**src/rtl/sensor_init_seq.sv**
```systemverilog
// Walks the camera-sensor init table in pROM and issues each register write
// to the SCCB master, handling delay entries, soft-reset waits and NACK retries.
module sensor_init_seq #(
  parameter int          AW             = 9,
  parameter logic [23:0] POWERUP_CYCLES = 24'd2700000,
  parameter logic [23:0] SWRST_CYCLES   = 24'd270000,
  parameter logic [15:0] DELAY_UNIT     = 16'd27000,
  parameter int          MAX_RETRY      = 2
) (
  input  logic          clk,
  input  logic          reset,
  input  logic          start,
  output logic [AW-1:0] rom_ad,
  output logic          rom_ce,
  output logic          rom_oce,
  input  logic [15:0]   rom_dout,
  output logic          sccb_valid,
  input  logic          sccb_ready,
  output logic [15:0]   sccb_reg,
  output logic [7:0]    sccb_data,
  input  logic          sccb_done,
  input  logic          sccb_nack,
  output logic          busy,
  output logic          done,
  output logic          error,
  output logic [7:0]    entry_cnt
);

  localparam int PW = AW - 1;
  localparam int RW = (MAX_RETRY < 1) ? 1 : $clog2(MAX_RETRY + 1);

  typedef enum logic [3:0] {
    IDLE, PWRUP, RD_A, LAT_A, RD_D, LAT_D, DECODE, ISSUE, WAIT, DELAY, FIN, FAIL
  } state_e;

  state_e         state_q, state_d;
  logic [PW-1:0]  ptr_q, ptr_d;
  logic [23:0]    cnt_q, cnt_d;
  logic [RW-1:0]  retry_q, retry_d;
  logic [15:0]    reg_q, reg_d;
  logic [7:0]     dat_q, dat_d;
  logic [15:0]    sccb_reg_q, sccb_reg_d;
  logic [7:0]     sccb_data_q, sccb_data_d;
  logic           busy_q, busy_d;
  logic           done_q, done_d;
  logic           error_q, error_d;
  logic [7:0]     entry_cnt_q, entry_cnt_d;
  logic           advance;

  always_ff @(posedge clk) begin
    if (reset) begin
      state_q     <= IDLE;
      ptr_q       <= '0;
      cnt_q       <= '0;
      retry_q     <= '0;
      reg_q       <= '0;
      dat_q       <= '0;
      sccb_reg_q  <= '0;
      sccb_data_q <= '0;
      busy_q      <= 1'b0;
      done_q      <= 1'b0;
      error_q     <= 1'b0;
      entry_cnt_q <= '0;
    end else begin
      state_q     <= state_d;
      ptr_q       <= ptr_d;
      cnt_q       <= cnt_d;
      retry_q     <= retry_d;
      reg_q       <= reg_d;
      dat_q       <= dat_d;
      sccb_reg_q  <= sccb_reg_d;
      sccb_data_q <= sccb_data_d;
      busy_q      <= busy_d;
      done_q      <= done_d;
      error_q     <= error_d;
      entry_cnt_q <= entry_cnt_d;
    end
  end

  always_comb begin
    state_d     = state_q;
    ptr_d       = ptr_q;
    cnt_d       = cnt_q;
    retry_d     = retry_q;
    reg_d       = reg_q;
    dat_d       = dat_q;
    sccb_reg_d  = sccb_reg_q;
    sccb_data_d = sccb_data_q;
    busy_d      = busy_q;
    done_d      = done_q;
    error_d     = error_q;
    entry_cnt_d = entry_cnt_q;
    advance     = 1'b0;
    rom_ad      = '0;
    rom_ce      = 1'b0;

    case (state_q)
      IDLE: begin
        if (start) begin
          done_d      = 1'b0;
          error_d     = 1'b0;
          entry_cnt_d = '0;
          ptr_d       = '0;
          busy_d      = 1'b1;
          cnt_d       = POWERUP_CYCLES;
          state_d     = PWRUP;
        end
      end
      PWRUP: begin
        if (cnt_q == '0) state_d = RD_A;
        else             cnt_d   = cnt_q - 24'd1;
      end
      RD_A: begin
        rom_ad  = {ptr_q, 1'b0};
        rom_ce  = 1'b1;
        state_d = LAT_A;
      end
      LAT_A: begin
        reg_d   = rom_dout;
        state_d = RD_D;
      end
      RD_D: begin
        rom_ad  = {ptr_q, 1'b1};
        rom_ce  = 1'b1;
        state_d = LAT_D;
      end
      LAT_D: begin
        dat_d   = rom_dout[7:0];
        state_d = DECODE;
      end
      DECODE: begin
        if (reg_q == 16'hFFFF) begin
          state_d = FIN;
        end else if (reg_q == 16'hFFFE) begin
          if (dat_q == 8'd0) begin
            advance = 1'b1;
          end else begin
            cnt_d   = 24'(DELAY_UNIT) * 24'(dat_q);
            state_d = DELAY;
          end
        end else begin
          sccb_reg_d  = reg_q;
          sccb_data_d = dat_q;
          retry_d     = '0;
          state_d     = ISSUE;
        end
      end
      ISSUE: begin
        if (sccb_ready) state_d = WAIT;
      end
      // A NACK re-issues the held command until the retry budget is spent.
      WAIT: begin
        if (sccb_done) begin
          if (!sccb_nack) begin
            if (entry_cnt_q != 8'hFF) entry_cnt_d = entry_cnt_q + 8'd1;
            if (reg_q == 16'h3008 && dat_q[7]) begin
              cnt_d   = SWRST_CYCLES;
              state_d = DELAY;
            end else begin
              advance = 1'b1;
            end
          end else if (retry_q == RW'(MAX_RETRY)) begin
            state_d = FAIL;
          end else begin
            retry_d = retry_q + 1'b1;
            state_d = ISSUE;
          end
        end
      end
      DELAY: begin
        if (cnt_q == '0) advance = 1'b1;
        else             cnt_d   = cnt_q - 24'd1;
      end
      FIN: begin
        done_d  = 1'b1;
        busy_d  = 1'b0;
        state_d = IDLE;
      end
      FAIL: begin
        error_d = 1'b1;
        busy_d  = 1'b0;
        state_d = IDLE;
      end
      default: state_d = IDLE;
    endcase

    // Running off the end of the table without a terminator is an error.
    if (advance) begin
      if (ptr_q == '1) begin
        state_d = FAIL;
      end else begin
        ptr_d   = ptr_q + 1'b1;
        state_d = RD_A;
      end
    end
  end

  assign rom_oce    = 1'b1;
  assign sccb_valid = (state_q == ISSUE);
  assign sccb_reg   = sccb_reg_q;
  assign sccb_data  = sccb_data_q;
  assign busy       = busy_q;
  assign done       = done_q;
  assign error      = error_q;
  assign entry_cnt  = entry_cnt_q;

endmodule

```
**config.mk**
```make
export PLATFORM = ihp-sg13g2
export DESIGN_NAME = sensor_init_seq
export DESIGN_NICKNAME = d
export VERILOG_FILES = /design/src/rtl/sensor_init_seq.sv
export SDC_FILE = /design/constraint.sdc
export NUM_CORES = 1
export LEC_CHECK = 0
export BUFFER_PORTS_ARGS = -buffer_cell sg13g2_buf_1
export CAP_MARGIN = 5
export CORE_MARGIN = 22
export CORE_UTILIZATION = 52
export CTS_CLUSTER_DIAMETER = 60
export DETAILED_ROUTE_END_ITERATION = 12
export GPL_TIMING_DRIVEN = 0
export PLACE_DENSITY_LB_ADDON = 0.1
export SLEW_MARGIN = 15
export SYNTH_ARGS = -nofsm -noshare
export SYNTH_HDL_FRONTEND = slang
export SYNTH_SLANG_ARGS = --single-unit
```
**constraint.sdc**
```tcl
create_clock -name clk -period 2.77 [get_ports clk]
set_input_delay 0.831 -clock clk [delete_from_list [all_inputs] [get_ports clk]]
set_output_delay 0.831 -clock clk [all_outputs]
set_load 0.1 [all_outputs]
```
**ihp-sg13g2_excerpts/config.mk**
```make
# Excerpt of ihp-sg13g2/config.mk
# The design's config.mk overrides what is set with ?=.
export DONT_USE_CELLS += \
sg13g2_lgcp_1 \
sg13g2_sighold \
sg13g2_slgcp_1 \
sg13g2_dfrbp_2
export MIN_ROUTING_LAYER    ?= Metal2
export MAX_ROUTING_LAYER    ?= Metal5
```
**ihp-sg13g2_excerpts/tech.lef**
```lef
# Excerpt of ihp-sg13g2/lef/sg13g2_tech.lef
LAYER Metal1
  TYPE ROUTING ;
  DIRECTION HORIZONTAL ;
  PITCH 0.42 ;
  WIDTH 0.16 ;
END Metal1
LAYER Metal2
  TYPE ROUTING ;
  DIRECTION VERTICAL ;
  PITCH 0.48 ;
  WIDTH 0.20 ;
END Metal2
LAYER Metal3
  TYPE ROUTING ;
  DIRECTION HORIZONTAL ;
  PITCH 0.42 ;
  WIDTH 0.20 ;
END Metal3
LAYER Metal4
  TYPE ROUTING ;
  DIRECTION VERTICAL ;
  PITCH 0.48 ;
  WIDTH 0.20 ;
END Metal4
LAYER Metal5
  TYPE ROUTING ;
  DIRECTION HORIZONTAL ;
  PITCH 0.42 ;
  WIDTH 0.20 ;
END Metal5
# Excerpt of ihp-sg13g2/lef/sg13g2_stdcell.lef
SITE CoreSite
  CLASS CORE ;
  SIZE 0.48 BY 3.78 ;
END CoreSite
```
**ihp-sg13g2_excerpts/setRC.tcl**
```tcl
# Excerpt of ihp-sg13g2/setRC.tcl
# Resistance in kohm and capacitance in pF, per um of wire. Final timing uses extracted values instead.
set_layer_rc -layer Metal2 -resistance 2.53519E-03 -capacitance 1.69121E-04
set_layer_rc -layer Metal3 -resistance 1.54329E-03 -capacitance 1.82832E-04
set_layer_rc -layer Metal4 -resistance 6.31424E-04 -capacitance 1.66454E-04
set_layer_rc -layer Metal5 -resistance 6.84051E-04 -capacitance 8.57431E-05
set_wire_rc -signal -resistance 2.07259E-03 -capacitance 1.73072E-04
set_wire_rc -clock -resistance 2.48603E-03 -capacitance 1.44812E-04
```
**ihp-sg13g2_excerpts/cells.lib**
```liberty
/* Parts of the Liberty data used for synthesis and timing (excerpt, values as in the source).
   Cells: for some kinds of gate, the type with the most instances after synthesis (run 1). Some
   cells of the worst setup path after synthesis (run 1) are included. Delay tables are given for
   some arcs of that path, cut to the rows and columns near its slews and loads. Of an arc's
   conditions, only those that set its delay on the path are kept. The other tables are samples, cut
   to their first index points. Other cells, attributes and tables are omitted. */
/* ihp-sg13g2/lib/sg13g2_stdcell_typ_1p20V_25C.lib */
library (sg13g2_stdcell_typ_1p20V_25C) {
  delay_model : table_lookup;
  capacitive_load_unit (1,pf);
  leakage_power_unit : "1pW";
  time_unit : "1ns";
  voltage_unit : "1V";
  nom_temperature : 25;
  nom_voltage : 1.2;
  operating_conditions (sg13g2_stdcell_typ_1p20V_25C) {
    process : 1;
    temperature : 25;
    voltage : 1.2;
  }
  power_lut_template (POWER_7x7ds1) {
    variable_1 : input_transition_time;
    variable_2 : total_output_net_capacitance;
  }
  lu_table_template (TIMING_DELAY_7x7ds1) {
    variable_1 : input_net_transition;
    variable_2 : total_output_net_capacitance;
  }
  cell (sg13g2_a21oi_1) {
    area : 9.072;
    cell_leakage_power : 114.477;
    pin (Y) {
      direction : "output";
      function : "!((A1*A2)+B1)";
      max_capacitance : 0.3;
      timing () {
        related_pin : "B1";
        timing_sense : negative_unate;
        timing_type : combinational;
        when : "(A1 * !A2)";
        cell_rise (TIMING_DELAY_7x7ds1) {
          index_1 ("0.0186, 0.0966");
          index_2 ("0.001, 0.0234");
          values ( \
            "0.0442518, 0.177882", \
            "0.0714742, 0.213119" \
          );
        }
      }
    }
    pin (A1) {
      direction : "input";
      capacitance : 0.00301392;
    }
    pin (A2) {
      direction : "input";
      capacitance : 0.00304949;
    }
    pin (B1) {
      direction : "input";
      capacitance : 0.00287829;
    }
  }
  cell (sg13g2_and2_1) {
    area : 9.072;
    pin (X) {
      direction : "output";
      function : "(A*B)";
      max_capacitance : 0.3;
      timing () {
        related_pin : "B";
        timing_sense : positive_unate;
        timing_type : combinational;
        cell_rise (TIMING_DELAY_7x7ds1) {
          index_1 ("0.3294, 0.6408, 1.263");
          index_2 ("0.0648, 0.108");
          values ( \
            "0.341977, 0.461873", \
            "0.390797, 0.510158", \
            "0.460117, 0.57928" \
          );
        }
      }
    }
    pin (A) {
      direction : "input";
      capacitance : 0.00254256;
    }
    pin (B) {
      direction : "input";
      capacitance : 0.00253612;
    }
  }
  cell (sg13g2_buf_1) {
    area : 7.2576;
    pin (X) {
      direction : "output";
      function : "A";
      max_capacitance : 0.3;
      timing () {
        related_pin : "A";
        timing_sense : positive_unate;
        timing_type : combinational;
        cell_rise (TIMING_DELAY_7x7ds1) {
          index_1 ("0.0186, 0.0966");
          index_2 ("0.108, 0.18");
          values ( \
            "0.350969, 0.551218", \
            "0.385024, 0.585176" \
          );
        }
      }
    }
    pin (A) {
      direction : "input";
      capacitance : 0.00226339;
    }
  }
  cell (sg13g2_dfrbpq_1) {
    area : 48.9888;
    pin (Q) {
      direction : "output";
      function : "IQ";
      max_capacitance : 0.3;
      timing () {
        related_pin : "CLK";
        timing_sense : non_unate;
        timing_type : rising_edge;
        cell_fall (TIMING_DELAY_7x7ds1) {
          index_1 ("0.0186, 0.0966");
          index_2 ("0.001, 0.0234");
          values ( \
            "0.154285, 0.209118", \
            "0.191894, 0.246853" \
          );
        }
      }
    }
    pin (CLK) {
      direction : "input";
      capacitance : 0.00276968;
    }
    pin (D) {
      direction : "input";
      capacitance : 0.00141962;
    }
    pin (RESET_B) {
      direction : "input";
      capacitance : 0.00508666;
    }
    ff (IQ,IQN) {
      clear : "RESET_B'";
      clocked_on : "CLK";
      next_state : "D";
    }
  }
  cell (sg13g2_inv_1) {
    area : 5.4432;
    pin (Y) {
      direction : "output";
      function : "!(A)";
      max_capacitance : 0.3;
      timing () {
        related_pin : "A";
        timing_sense : negative_unate;
        timing_type : combinational;
        cell_rise (TIMING_DELAY_7x7ds1) {
          index_1 ("0.0186, 0.0966, 0.174");
          index_2 ("0.0234, 0.039");
          values ( \
            "0.0848969, 0.128137", \
            "0.127379, 0.172342", \
            "0.16103, 0.211237" \
          );
        }
      }
    }
    pin (A) {
      direction : "input";
      capacitance : 0.00286745;
    }
  }
  cell (sg13g2_nand2_1) {
    area : 7.2576;
    cell_leakage_power : 81.2456;
    pin (Y) {
      direction : "output";
      function : "!(A*B)";
      max_capacitance : 0.3;
      timing () {
        related_pin : "B";
        timing_sense : negative_unate;
        timing_type : combinational;
        cell_fall (TIMING_DELAY_7x7ds1) {
          index_1 ("0.0966, 0.174");
          index_2 ("0.001, 0.0234, 0.039");
          values ( \
            "0.0596944, 0.16506, 0.229528", \
            "0.0739712, 0.196359, 0.264002" \
          );
        }
      }
      internal_power () {
        related_pin : "B";
        rise_power (POWER_7x7ds1) {
          index_1 ("0.0186, 0.0966, 0.174");
          index_2 ("0.001, 0.0234, 0.039");
          values ( \
            "0.00191815, 0.00206323, 0.00203896", \
            "0.00176814, 0.00192937, 0.00193448", \
            "0.00188254, 0.00186873, 0.00190522" \
          );
        }
      }
    }
    pin (A) {
      direction : "input";
      capacitance : 0.00288593;
    }
    pin (B) {
      direction : "input";
      capacitance : 0.00297812;
    }
  }
  cell (sg13g2_o21ai_1) {
    area : 9.072;
    cell_leakage_power : 126.64;
    pin (Y) {
      direction : "output";
      function : "!((A1+A2)*B1)";
      max_capacitance : 0.3;
    }
    pin (A1) {
      direction : "input";
      capacitance : 0.00337155;
    }
    pin (A2) {
      direction : "input";
      capacitance : 0.0033406;
    }
    pin (B1) {
      direction : "input";
      capacitance : 0.00320963;
    }
  }
}
```
# == The excerpt's cells in the synthesized netlist (run 1) ==
# synth_cell_usage
cell,count,area_um2
nand2_1,187,1357.2
a21oi_1,127,1152.1
o21ai_1,115,1043.3
dfrbpq_1,97,4751.9
buf_1,66,479.0
and2_1,41,372.0
inv_1,31,168.7
other types (30),551,5996.3
total,1215,15320.5

# == Cell delays on the worst setup path before layout (run 1) ==
# OpenSTA, ideal clock, no wires.
# synth_path_start
path_type,register -> output
launch_clock_arrival_ns,0.0000
# synth_path_arcs
cell,pins,edge_in_out,in_slew_ns,fanout,load_pF,cell_delay_ns
dfrbpq_1,CLK to Q,rise to fall,0.0000,1,0.0022,0.1483
buf_1,A to X,fall to fall,0.0180,8,0.0239,0.1087
inv_1,A to Y,fall to rise,0.0812,8,0.0250,0.1235
nand2_1,B to Y,rise to fall,0.1143,4,0.0114,0.1138
a21oi_1,B1 to Y,fall to rise,0.0860,1,0.0023,0.0759
buf_1,A to X,rise to rise,0.0576,10,0.1233,0.4106
and2_1,B to X,rise to rise,0.5070,1,0.1000,0.4673
# synth_path_end
t_arrival_ns,1.4481
required_ns,1.9390
path_slack_ns,0.4909

==> results of run 1 <==
==> per-layer routing <==
| metal | part of all wire | vias up | GRT usage |
|---|---|---|---|
| Metal5 | 0.0076 | - | 0 |
| Metal1 | - | 4799 | - |
| Metal2 | 0.46 | 4423 | 0.282 |
| Metal3 | 0.45 | 535 | 0.190 |
| Metal4 | 0.081 | 39 | 0.00388 |
==> cells in the mapped netlist, types with 29 or more instances <==
cell / instances / area share
inv_1: 31 / 0.011
nand2b_1: 33 / 0.020
nor2_1: 97 / 0.046
a21o_1: 29 / 0.024
nor3_1: 39 / 0.023
o21ai_1: 115 / 0.068
a21oi_1: 127 / 0.075
nand2_1: 187 / 0.089
nand3_1: 37 / 0.022
buf_1: 66 / 0.031
and2_1: 41 / 0.024
xnor2_1: 35 / 0.033
dfrbpq_1: 97 / 0.31
a22oi_1: 57 / 0.040
==> per-stage QoR <==
stage | setup TNS [ns] | hold slack, ns
after floorplan | 0 | 0.270
after global placement | 0 | 0.282
after detailed placement | -2.80 | 0.291
after CTS | 0 | 0.299
after global routing | -0.0401 | 0.313
final | 0 | 0.298
==> where the power goes <==
part | switching [W] | total [W] | internal [W]
combinational | 0.000320 | 0.000492 | 0.000172
sequential | 0.0000273 | 0.00200 | 0.00197
clock | 0.000448 | 0.00133 | 0.000881
total | 0.000795 | 0.00382 | 0.00303
==> timing repair <==
action,in CTS,in global routing
pin swaps,4,26
setup buffers,7,21
gates resized for setup,16,40
endpoints found under the setup margin,16,24
==> critical path, delay by kind of cell, from the launching register on <==
| family | cells | cell delay, ns |
|---|---|---|
| DFF | 1 | 0.18 |
| xor gates and xnor gates | 3 | 0.55 |
| AOI/OAI and AO/OA | 4 | 0.60 |
| and+or+nand+nor | 2 | 0.12 |
| buffers and inverters | 9 | 1.13 |
==> cell families after synthesis <==
family | after synthesis
xor gates and xnor gates | 49
and+or+nand+nor | 559
DFF | 97
AOI/OAI and AO/OA | 356
muxes | 8
buffers and inverters | 145
other | 1
==> worst max path at each step <==
stage,endpoint,slack (ns),cells after the start
finish,cnt_q[10]$_SDFFE_PP0P_,0.05,18
CTS,cnt_q[13]$_SDFFE_PP0P_,0.02,19
detailed placement,cnt_q[16]$_SDFFE_PP0P_,-0.32,19
global route,cnt_q[11]$_SDFFE_PP0P_,-0.02,19
global placement,cnt_q[5]$_SDFFE_PP0P_,0.27,12
floorplan,rom_ad[1],0.49,6
==> final cells by class <==
class	count	share of cell area
clock inverter	15	0.00446
buffer	111	0.0599
clock buffer	17	0.0409
timing repair buffer	171	0.0759
tie	98	0.0388
multi-input combinational	972	0.510
sequential	97	0.259
inverter	34	0.0104
==> flow_metrics.tcl, run 1 <==
set metrics [dict create \
    status "finished with violations" \
    failed_checks "max-fanout violations" \
    drv_fanout 1 \
    layout.cells.non_filler 1515 \
    synth-xor-area-share 0.0464 \
    synth_simple_gate_area_frac 0.315 \
    slew_violations 0 \
    ys.warnings.count 1 \
    r2r_start "dat_q[3]$_SDFFE_PP0P_" \
    synth.avg_cell_area_sq_um 12.6 \
    postLayoutCoreUtil 0.629 \
    die_area_sq_um 46500 \
    critPathMostFrequentCell "buf_2" \
    synth_comb_area_leader "simple AND/OR/NAND/NOR gates" \
    period_share 0.980 \
    routed_wl_um 40700 \
    ys_types 37 \
    finalPower_w 0.00382 \
    cp-end-kind "flop" \
    min_to "entry_cnt[7]$_SDFFE_PP0P_" \
    clock_sinks 97 \
    critical_path_class "reg2reg" \
    hold_viol 0 \
    ctsHoldBuffers 0 \
    dp_hpwl_um 32500 \
    worstSetupStartpoint "dat_q[3]$_SDFFE_PP0P_" \
    cts.root.buffer_cell "buf_8" \
    clk-insertion-delay-late_ns 0.31 \
    ys_seq_area_frac 0.310 \
    cts_buffer_depth 2 \
    wl_per_cell_um 26.9 \
    crit_fanout 8 \
    tap_cells 0 \
    firstDrtPassIters 5 \
    clk_pin_slew_worst_paths_ns 0.03 \
    hp-class "reg2reg" \
    ios 69 \
    cap_violations 0 \
    drc 0 \
    min_path_cells 2 \
    drtIter0Drc 838 \
    drt-metal2-wl_um 18800 \
    coreArea_sq_um 29100 \
    synthMuxAreaShare 0.00947 \
    cp-start-kind "flop" \
    layout_commonest_cell "buf_1" \
    place_inst 1455 \
    hp-start "entry_cnt[7]$_SDFFE_PP0P_" \
    numCtsBuffers 17 \
    ir_drop_v 0.00854 \
    critPathSlowestCell "a221oi_1" \
    port_buffers 66 \
    rrSetupSlack_ns 0.05 \
    synth_cells 1215 \
    area.sequential_sq_um 4750 \
    finalClockSkew_ns 0.0151 \
    p_per_area_nw_per_um2 209 \
    fillerInstances 1641 \
    synth_ff_type "dfrbpq_1" \
    grt-ovfl-total 0 \
    dr_wl_metal3_um 18300 \
    synth-compound-area-share 0.234 \
    cts_tree "done" \
    grt_usage 0.116 \
    wl_metal4_um 3310 \
    fin_nets 1524 \
    start_util 0.526 \
    fmax_ghz 0.368 \
    fin_crit_ns 2.72 \
    syn_area_sq_um 15300 \
    leakage_nw 753 \
    die_w_um 216 \
    ant_nets 0 \
    final_area_sq_um 18300 \
    place_area_sq_um 17100 \
    dp_worst_setup_slack_ns -0.324 \
    antenna_found_initial 0 \
    slew_headroom 0.824 \
    htreeDepth 4 \
    multi_input_comb_area_sq_um 9350 \
    crit_chain "buf_8, buf_8, buf_2, buf_2, buf_1, buf_1, buf_2, nor2b_1, nand2_1, o21ai_1, a221oi_1, xor2_1, buf_2, buf_1, xnor2_1, xnor2_1, a21oi_1, a221oi_1" \
    grt_pass1_vias 9281 \
    r2r_cells 18 \
    vias_per_cell 6.47 \
    tightest_slew_ns 0.442 \
    r2r-end "cnt_q[10]$_SDFFE_PP0P_" \
    cpPeakStageDelay_ns 0.30 \
    arrival_ns 2.88 \
    fin_ws_ns 0.0550 \
    grt_max_degree 17 \
    drive_gt1_frac 0.0832 \
    synth-seq-cells 97 \
    num_antenna_cells 0 \
    gp_congestion 0.536 \
    rows 45 \
    vias 9796 \
    final_cell_mix "195 x buf_1, 187 x nand2_1, 125 x a21oi_1" \
    largest_register_ffs 24 \
    die_height_um 216 \
    area_growth_pct 19.6 \
    cp.required_ns 2.94 \
    grt_first_pass_wirelength_um 62000 \
    finalSetupViolCount 0 \
]
(Power assumes the default switching activity.)
==> run 2: changes to the inputs <==
--- a/config.mk
+++ b/config.mk
@@ -5,6 +5,7 @@
 export SDC_FILE = /design/constraint.sdc
 export NUM_CORES = 1
 export LEC_CHECK = 0
+export ABC_AREA = 1
 export BUFFER_PORTS_ARGS = -buffer_cell sg13g2_buf_1
 export CAP_MARGIN = 5
 export CORE_MARGIN = 22
==> run 2 against run 1 <==
  * The run still ends with max-fanout violations unresolved
  * Critical path depth increased by 6
  * Sequential cell count is the same
  * Hold slack lost 0.0086 ns
  * Non-clock buffer count decreased by 116
  * Clock skew fell by 0.011 ns
  * First-iteration DRC count down 46%
  * Critical endpoint is now cnt_q[22]$_SDFFE_PP0P_
  * Largest cell class unchanged
==> flow_metrics.tcl, run 2 <==
set metrics [dict create \
    crit_fanout 8 \
    finalSetupViolCount 0 \
    fmax_ghz 0.386 \
    failed_checks "max-fanout violations" \
    leakage_nw 622 \
    hp-start "sccb_data[4]$_SDFFE_PP0P_" \
    grt_max_degree 17 \
    cts_tree "done" \
    ios 69 \
    finalPower_w 0.00592 \
    firstDrtPassIters 4 \
    hp-class "reg2reg" \
    ir_drop_v 0.00735 \
    synth.top_cell.area_share 0.374 \
    wl_metal4_um 1150 \
    dp_hpwl_um 22100 \
    layout_commonest_cell "nand2_1" \
    rrSetupSlack_ns 0.18 \
    num_antenna_cells 0 \
    cp.required_ns 2.94 \
    dp_worst_setup_slack_ns -0.163 \
    grt_pass1_vias 6991 \
    multi_input_comb_area_sq_um 6740 \
    tightest_slew_ns 0.441 \
    fin_crit_ns 2.59 \
    gp_congestion 0.521 \
    rows 41 \
    vias 7124 \
    hold_viol 0 \
    die_w_um 200 \
    drv_fanout 1 \
    start_util 0.525 \
    cts_buffer_depth 2 \
    numCtsBuffers 17 \
    postLayoutCoreUtil 0.629 \
    synth.most_common_cell "nand2_1" \
    ys_types 32 \
    port_buffers 66 \
    synth_ff_type "dfrbpq_1" \
    drive_gt1_frac 0.0678 \
    status "finished with violations" \
    cap_violations 0 \
    fin_nets 1292 \
    grt_first_pass_wirelength_um 43200 \
    antenna_found_initial 0 \
    cp-end-kind "flop" \
    clock_sinks 97 \
    synth.avg_cell_area_sq_um 12.3 \
    finalSetupTns_ns 0 \
    synth-seq-cells 97 \
    drtIter0Drc 449 \
    ys_seq_area_frac 0.374 \
    cts.root.buffer_cell "buf_8" \
    tap_cells 0 \
    htreeDepth 4 \
    cp-start-kind "flop" \
    final_area_sq_um 15200 \
    final_cell_mix "166 x nand2_1, 149 x inv_1, 144 x buf_1" \
    synth_top_area_cell "dfrbpq_1" \
    die_area_sq_um 40100 \
    r2r_start "cnt_q[1]$_SDFFE_PP0P_" \
    coreArea_sq_um 24200 \
    yosys-top-cells-count "167 x nand2_1, 135 x a21oi_1, 135 x inv_1" \
    routed_wl_um 27300 \
    slew_violations 0 \
    ys.warnings.count 1 \
    critical_path_class "reg2reg" \
    synth_area_leaders "dfrbpq_1 37%, a21oi_1 9.6%, nand2_1 9.5%" \
    clk_pin_slew_worst_paths_ns 0.03 \
    clk-insertion-delay-late_ns 0.30 \
    ant_nets 0 \
    syn_area_sq_um 12700 \
    p_per_area_nw_per_um2 389 \
    dr_wl_metal3_um 12000 \
    fillerInstances 1361 \
    drt-metal2-wl_um 14200 \
    area_growth_pct 19.8 \
    die_height_um 200 \
    arrival_ns 2.76 \
    area.sequential_sq_um 4760 \
    grt-ovfl-total 0 \
    finalClockSkew_ns 0.00412 \
    slew_headroom 0.824 \
    place_area_sq_um 14200 \
    fin_ws_ns 0.181 \
    period_share 0.935 \
    vias_per_cell 5.55 \
    grt_usage 0.0931 \
    wl_per_cell_um 21.3 \
    largest_register_ffs 24 \
    drc 0 \
    worstSetupStartpoint "cnt_q[1]$_SDFFE_PP0P_" \
    ctsHoldBuffers 0 \
    synth_cells 1032 \
]
[run 2: changes by cell type after synthesis, moves of 21 or more]
| cell | delta |
|---|---|
| buf_2 | -22 |
| a221oi_1 | -21 |
| inv_1 | +104 |
| and2_1 | -33 |
| a21o_1 | -28 |
| or2_1 | -21 |
| buf_1 | -35 |
| a22oi_1 | -50 |
[run 2: cell families after synthesis]
| logic type | after synthesis | share of synthesized area |
|---|---|---|
| buf+inv | 184 | 0.0975 |
| other cells | 1 | 0.000572 |
| compound gates | 255 | 0.186 |
| flops | 97 | 0.374 |
| simple gates | 448 | 0.288 |
| xor+xnor | 47 | 0.0537 |
[run 2: per-layer routing]
metal | GRT usage | part of all wire | vias up
Metal2 | 0.230 | 0.52 | 3139
Metal3 | 0.149 | 0.44 | 174
Metal5 | 0 | 0 | -
Metal1 | - | - | 3811
Metal4 | 0.00237 | 0.042 | 0
[run 2: timing repair]
item | in CTS | in global routing
resized for setup | 2 | 17
setup buffers | 1 | 21
pin swaps | 1 | 19
setup endpoints to repair | 8 | 34
[run 2: cell type report]
type	count	area share
Clock inverter	15	0.00537
Buffer	44	0.0304
Timing Repair Buffer	122	0.0609
Clock buffer	17	0.0493
Sequential cell	97	0.313
Multi-Input combinational cell	750	0.443
Inverter	140	0.0513
Tie cell	98	0.0468
[run 2: power by group]
group / internal [W] / switching, W / total (W)
sequential: 0.00223 / 0.000106 / 0.00234
clock: 0.000881 / 0.000437 / 0.00132
combinational: 0.000814 / 0.00145 / 0.00226
[run 2: stage by stage]
step,instances,hold WS [ns]
floorplan,1129,0.279
global placement,1195,0.279
detailed placement,1229,0.283
CTS,1262,0.292
global route,1283,0.309
finish,1283,0.289
[run 2: final timing paths]
path,to,cells past startpoint
setup / recovery,cnt_q[22]$_SDFFE_PP0P_,24
hold reg to reg,sccb_data[4]$_SDFFE_PP0P_,2
setup reg to reg,cnt_q[22]$_SDFFE_PP0P_,24
hold / removal,sccb_data[4]$_SDFFE_PP0P_,2
[run 2: critical path: stages, from the launching register on]
cell and delay (ns):
dfrbpq_2 0.20, nor3_2 0.12, nand2_2 0.10, nor2_2 0.09
nand2_2 0.07, nor2_2 0.09, nand2_2 0.09, nor2_2 0.09
nand2_2 0.08, nor2_2 0.08, nand2_2 0.09, nor2_2 0.08
nand2_2 0.08, nor2_2 0.08, nand2_2 0.10, nor4_2 0.17
nand2_2 0.10, nor2_2 0.11, nand2_2 0.06, nand2_2 0.06
buf_2 0.13, buf_4 0.12, buf_2 0.13, nor3_1 0.07
nor2_1 0.08
==> run 3: changes to the inputs <==
==> constraint.sdc (replaced) <==
create_clock -name clk -period 2.77 [get_ports clk]
set_input_delay 0.1385 -clock clk [delete_from_list [all_inputs] [get_ports clk]]
set_output_delay 0.1385 -clock clk [all_outputs]
set_load 0.1 [all_outputs]
==> run 3 against run 2 <==
  * The run still ends with max-fanout violations unresolved
  * Highest routed layer unchanged
  * Critical path depth rose by 2
  * Clock power barely moved
  * Setup slack improved by 0.0069 ns
  * Die area did not move
  * Routed wire length fell by 0.63%
  * Clock-buffer cell count did not move
  * First-iteration DRC count fell by 18%
  * Largest power group unchanged
==> flow_metrics.tcl, run 3 (synthesis gave the netlist of run 2 again) <==
set metrics [dict create \
    layout_commonest_cell "nand2_1" \
    grt_pass1_vias 6904 \
    ios 69 \
    rows 41 \
    num_antenna_cells 0 \
    fin_nets 1288 \
    status "finished with violations" \
    cap_violations 0 \
    antenna_found_initial 0 \
    switching_power_w 0.00198 \
    drv_fanout 1 \
    place_inst 1229 \
    die_height_um 200 \
    largest_register_ffs 24 \
    cp.required_ns 2.97 \
    tightest_slew_ns 0.440 \
    ir_drop_v 0.0112 \
    critPathSlowestCell "dfrbpq_1" \
    period_share 0.932 \
    routed_wl_um 27100 \
    drt-metal2-wl_um 14200 \
    die_w_um 200 \
    cp-start-kind "flop" \
    wl_metal4_um 986 \
    start_util 0.525 \
    clock_sinks 97 \
    wl_per_cell_um 21.2 \
    cts.root.buffer_cell "buf_8" \
    grt_setup_unrepaired "yes" \
    critical_path_class "reg2reg" \
    ctsHoldBuffers 0 \
    firstDrtPassIters 4 \
    grt_first_pass_wirelength_um 42800 \
    arrival_ns 2.78 \
    layout.cells.non_filler 1279 \
    numCtsBuffers 17 \
    p_per_area_nw_per_um2 390 \
    coreArea_sq_um 24200 \
    grt_max_degree 17 \
    clk_pin_slew_worst_paths_ns 0.03 \
    hold_viol 0 \
    tap_cells 0 \
    grt_usage 0.0926 \
    final_cell_mix "166 x nand2_1, 150 x inv_1, 143 x buf_1" \
    comb_power_share 0.379 \
    port_buffers 66 \
    ant_nets 0 \
    dr_wl_metal3_um 12000 \
    cts_buffer_depth 2 \
    drive_gt1_frac 0.0563 \
    drc 0 \
    slew_headroom 0.825 \
    failed_checks "max-fanout violations" \
    area_growth_pct 19.2 \
    vias_per_cell 5.53 \
    die_area_sq_um 40100 \
    leakage_nw 619 \
    fin_crit_ns 2.58 \
    internal_power_w 0.00392 \
    critPathMostFrequentCell "nand2_2" \
    gp_congestion 0.517 \
    dp_hpwl_um 22000 \
    sequentialPowerShare 0.396 \
    htreeDepth 4 \
    cpPeakStageDelay_ns 0.20 \
    hp-class "in2reg" \
    finalClockSkew_ns 0.0177 \
    p_sw_frac 0.336 \
    cts_tree "done" \
    clk-insertion-delay-late_ns 0.31 \
    grt-ovfl-total 0 \
    finalSetupTns_ns 0 \
    slew_violations 0 \
    crit_fanout 8 \
    drtIter0Drc 369 \
    fmax_ghz 0.387 \
    cp-end-kind "flop" \
    vias 7069 \
    clockPowerShare 0.225 \
    finalSetupViolCount 0 \
]
==> run 3: changes by cell type in the layout (fill, tap and decap cells not counted), moves of 2 or more <==
cell and delta:
buf_2 -2, inv_2 -2, nor2_1 +9, nor2_2 -9
==> run 3: worst paths after layout <==
path | slack (ns) | startpoint | cells past startpoint | endpoint
worst max-delay path | 0.19 | cnt_q[1]$_SDFFE_PP0P_ | 26 | cnt_q[6]$_SDFFE_PP0P_
worst min-delay path | 0.04 | rom_dout[10] | 3 | reg_q[10]$_SDFFE_PP0P_
worst max register to register | 0.19 | cnt_q[1]$_SDFFE_PP0P_ | 26 | cnt_q[6]$_SDFFE_PP0P_
worst min register to register | 0.29 | sccb_data[4]$_SDFFE_PP0P_ | 2 | sccb_data[4]$_SDFFE_PP0P_
==> run 3: per-layer routing <==
metal	share of wire	vias up	track usage
Metal1	-	3804	-
Metal2	0.52	3083	0.233
Metal3	0.44	182	0.147
Metal4	0.036	0	0
Metal5	0	-	0
==> run 3: worst max-delay path: cells and delay by family, from the launching register on <==
family	cells	cell delay, ns
flops	1	0.20
buf+inv	5	0.43
compound gates	1	0.09
simple gates	20	1.75
==> run 3: cell type report <==
class	count	area [sq um]
Clock buffer	17	749
Buffer	44	463
Fill cell	1402	9050
Inverter	140	782
Multi-Input combinational cell	750	6710
Timing Repair Buffer	118	878
Sequential cell	97	4760
Clock inverter	15	81.6
Tie cell	98	711
==> run 3: power groups by stage <==
stage / sequential (W) / clock, W / combinational, W
CTS: 0.00234 / 0.00135 / 0.00214
global route: 0.00236 / 0.00140 / 0.00248
floorplan: 0.00248 / 0 / 0.00151
detailed placement: 0.00235 / 0 / 0.00213
global placement: 0.00235 / 0 / 0.00204
finish: 0.00234 / 0.00133 / 0.00223
==> run 3: stage by stage <==
stage	total power, W	setup WS, ns	area [sq um]	hold slack [ns]	utilization
after global placement	0.00439	0.344	13900	0.282	0.574
final	0.00590	0.188	15100	0.0353	0.626
after detailed placement	0.00448	-0.132	14100	0.281	0.584
after CTS	0.00583	0.0132	15000	0.0109	0.619
after global routing	0.00624	-0.0239	15100	0.0285	0.626
after floorplan	0.00399	0.181	13400	0.279	-
==> run 3: repair_timing <==
action	in CTS	in global routing
resized for setup	2	11
setup buffers	1	17
pin swaps	1	9
gates cloned	0	0
setup endpoints to repair	8	30
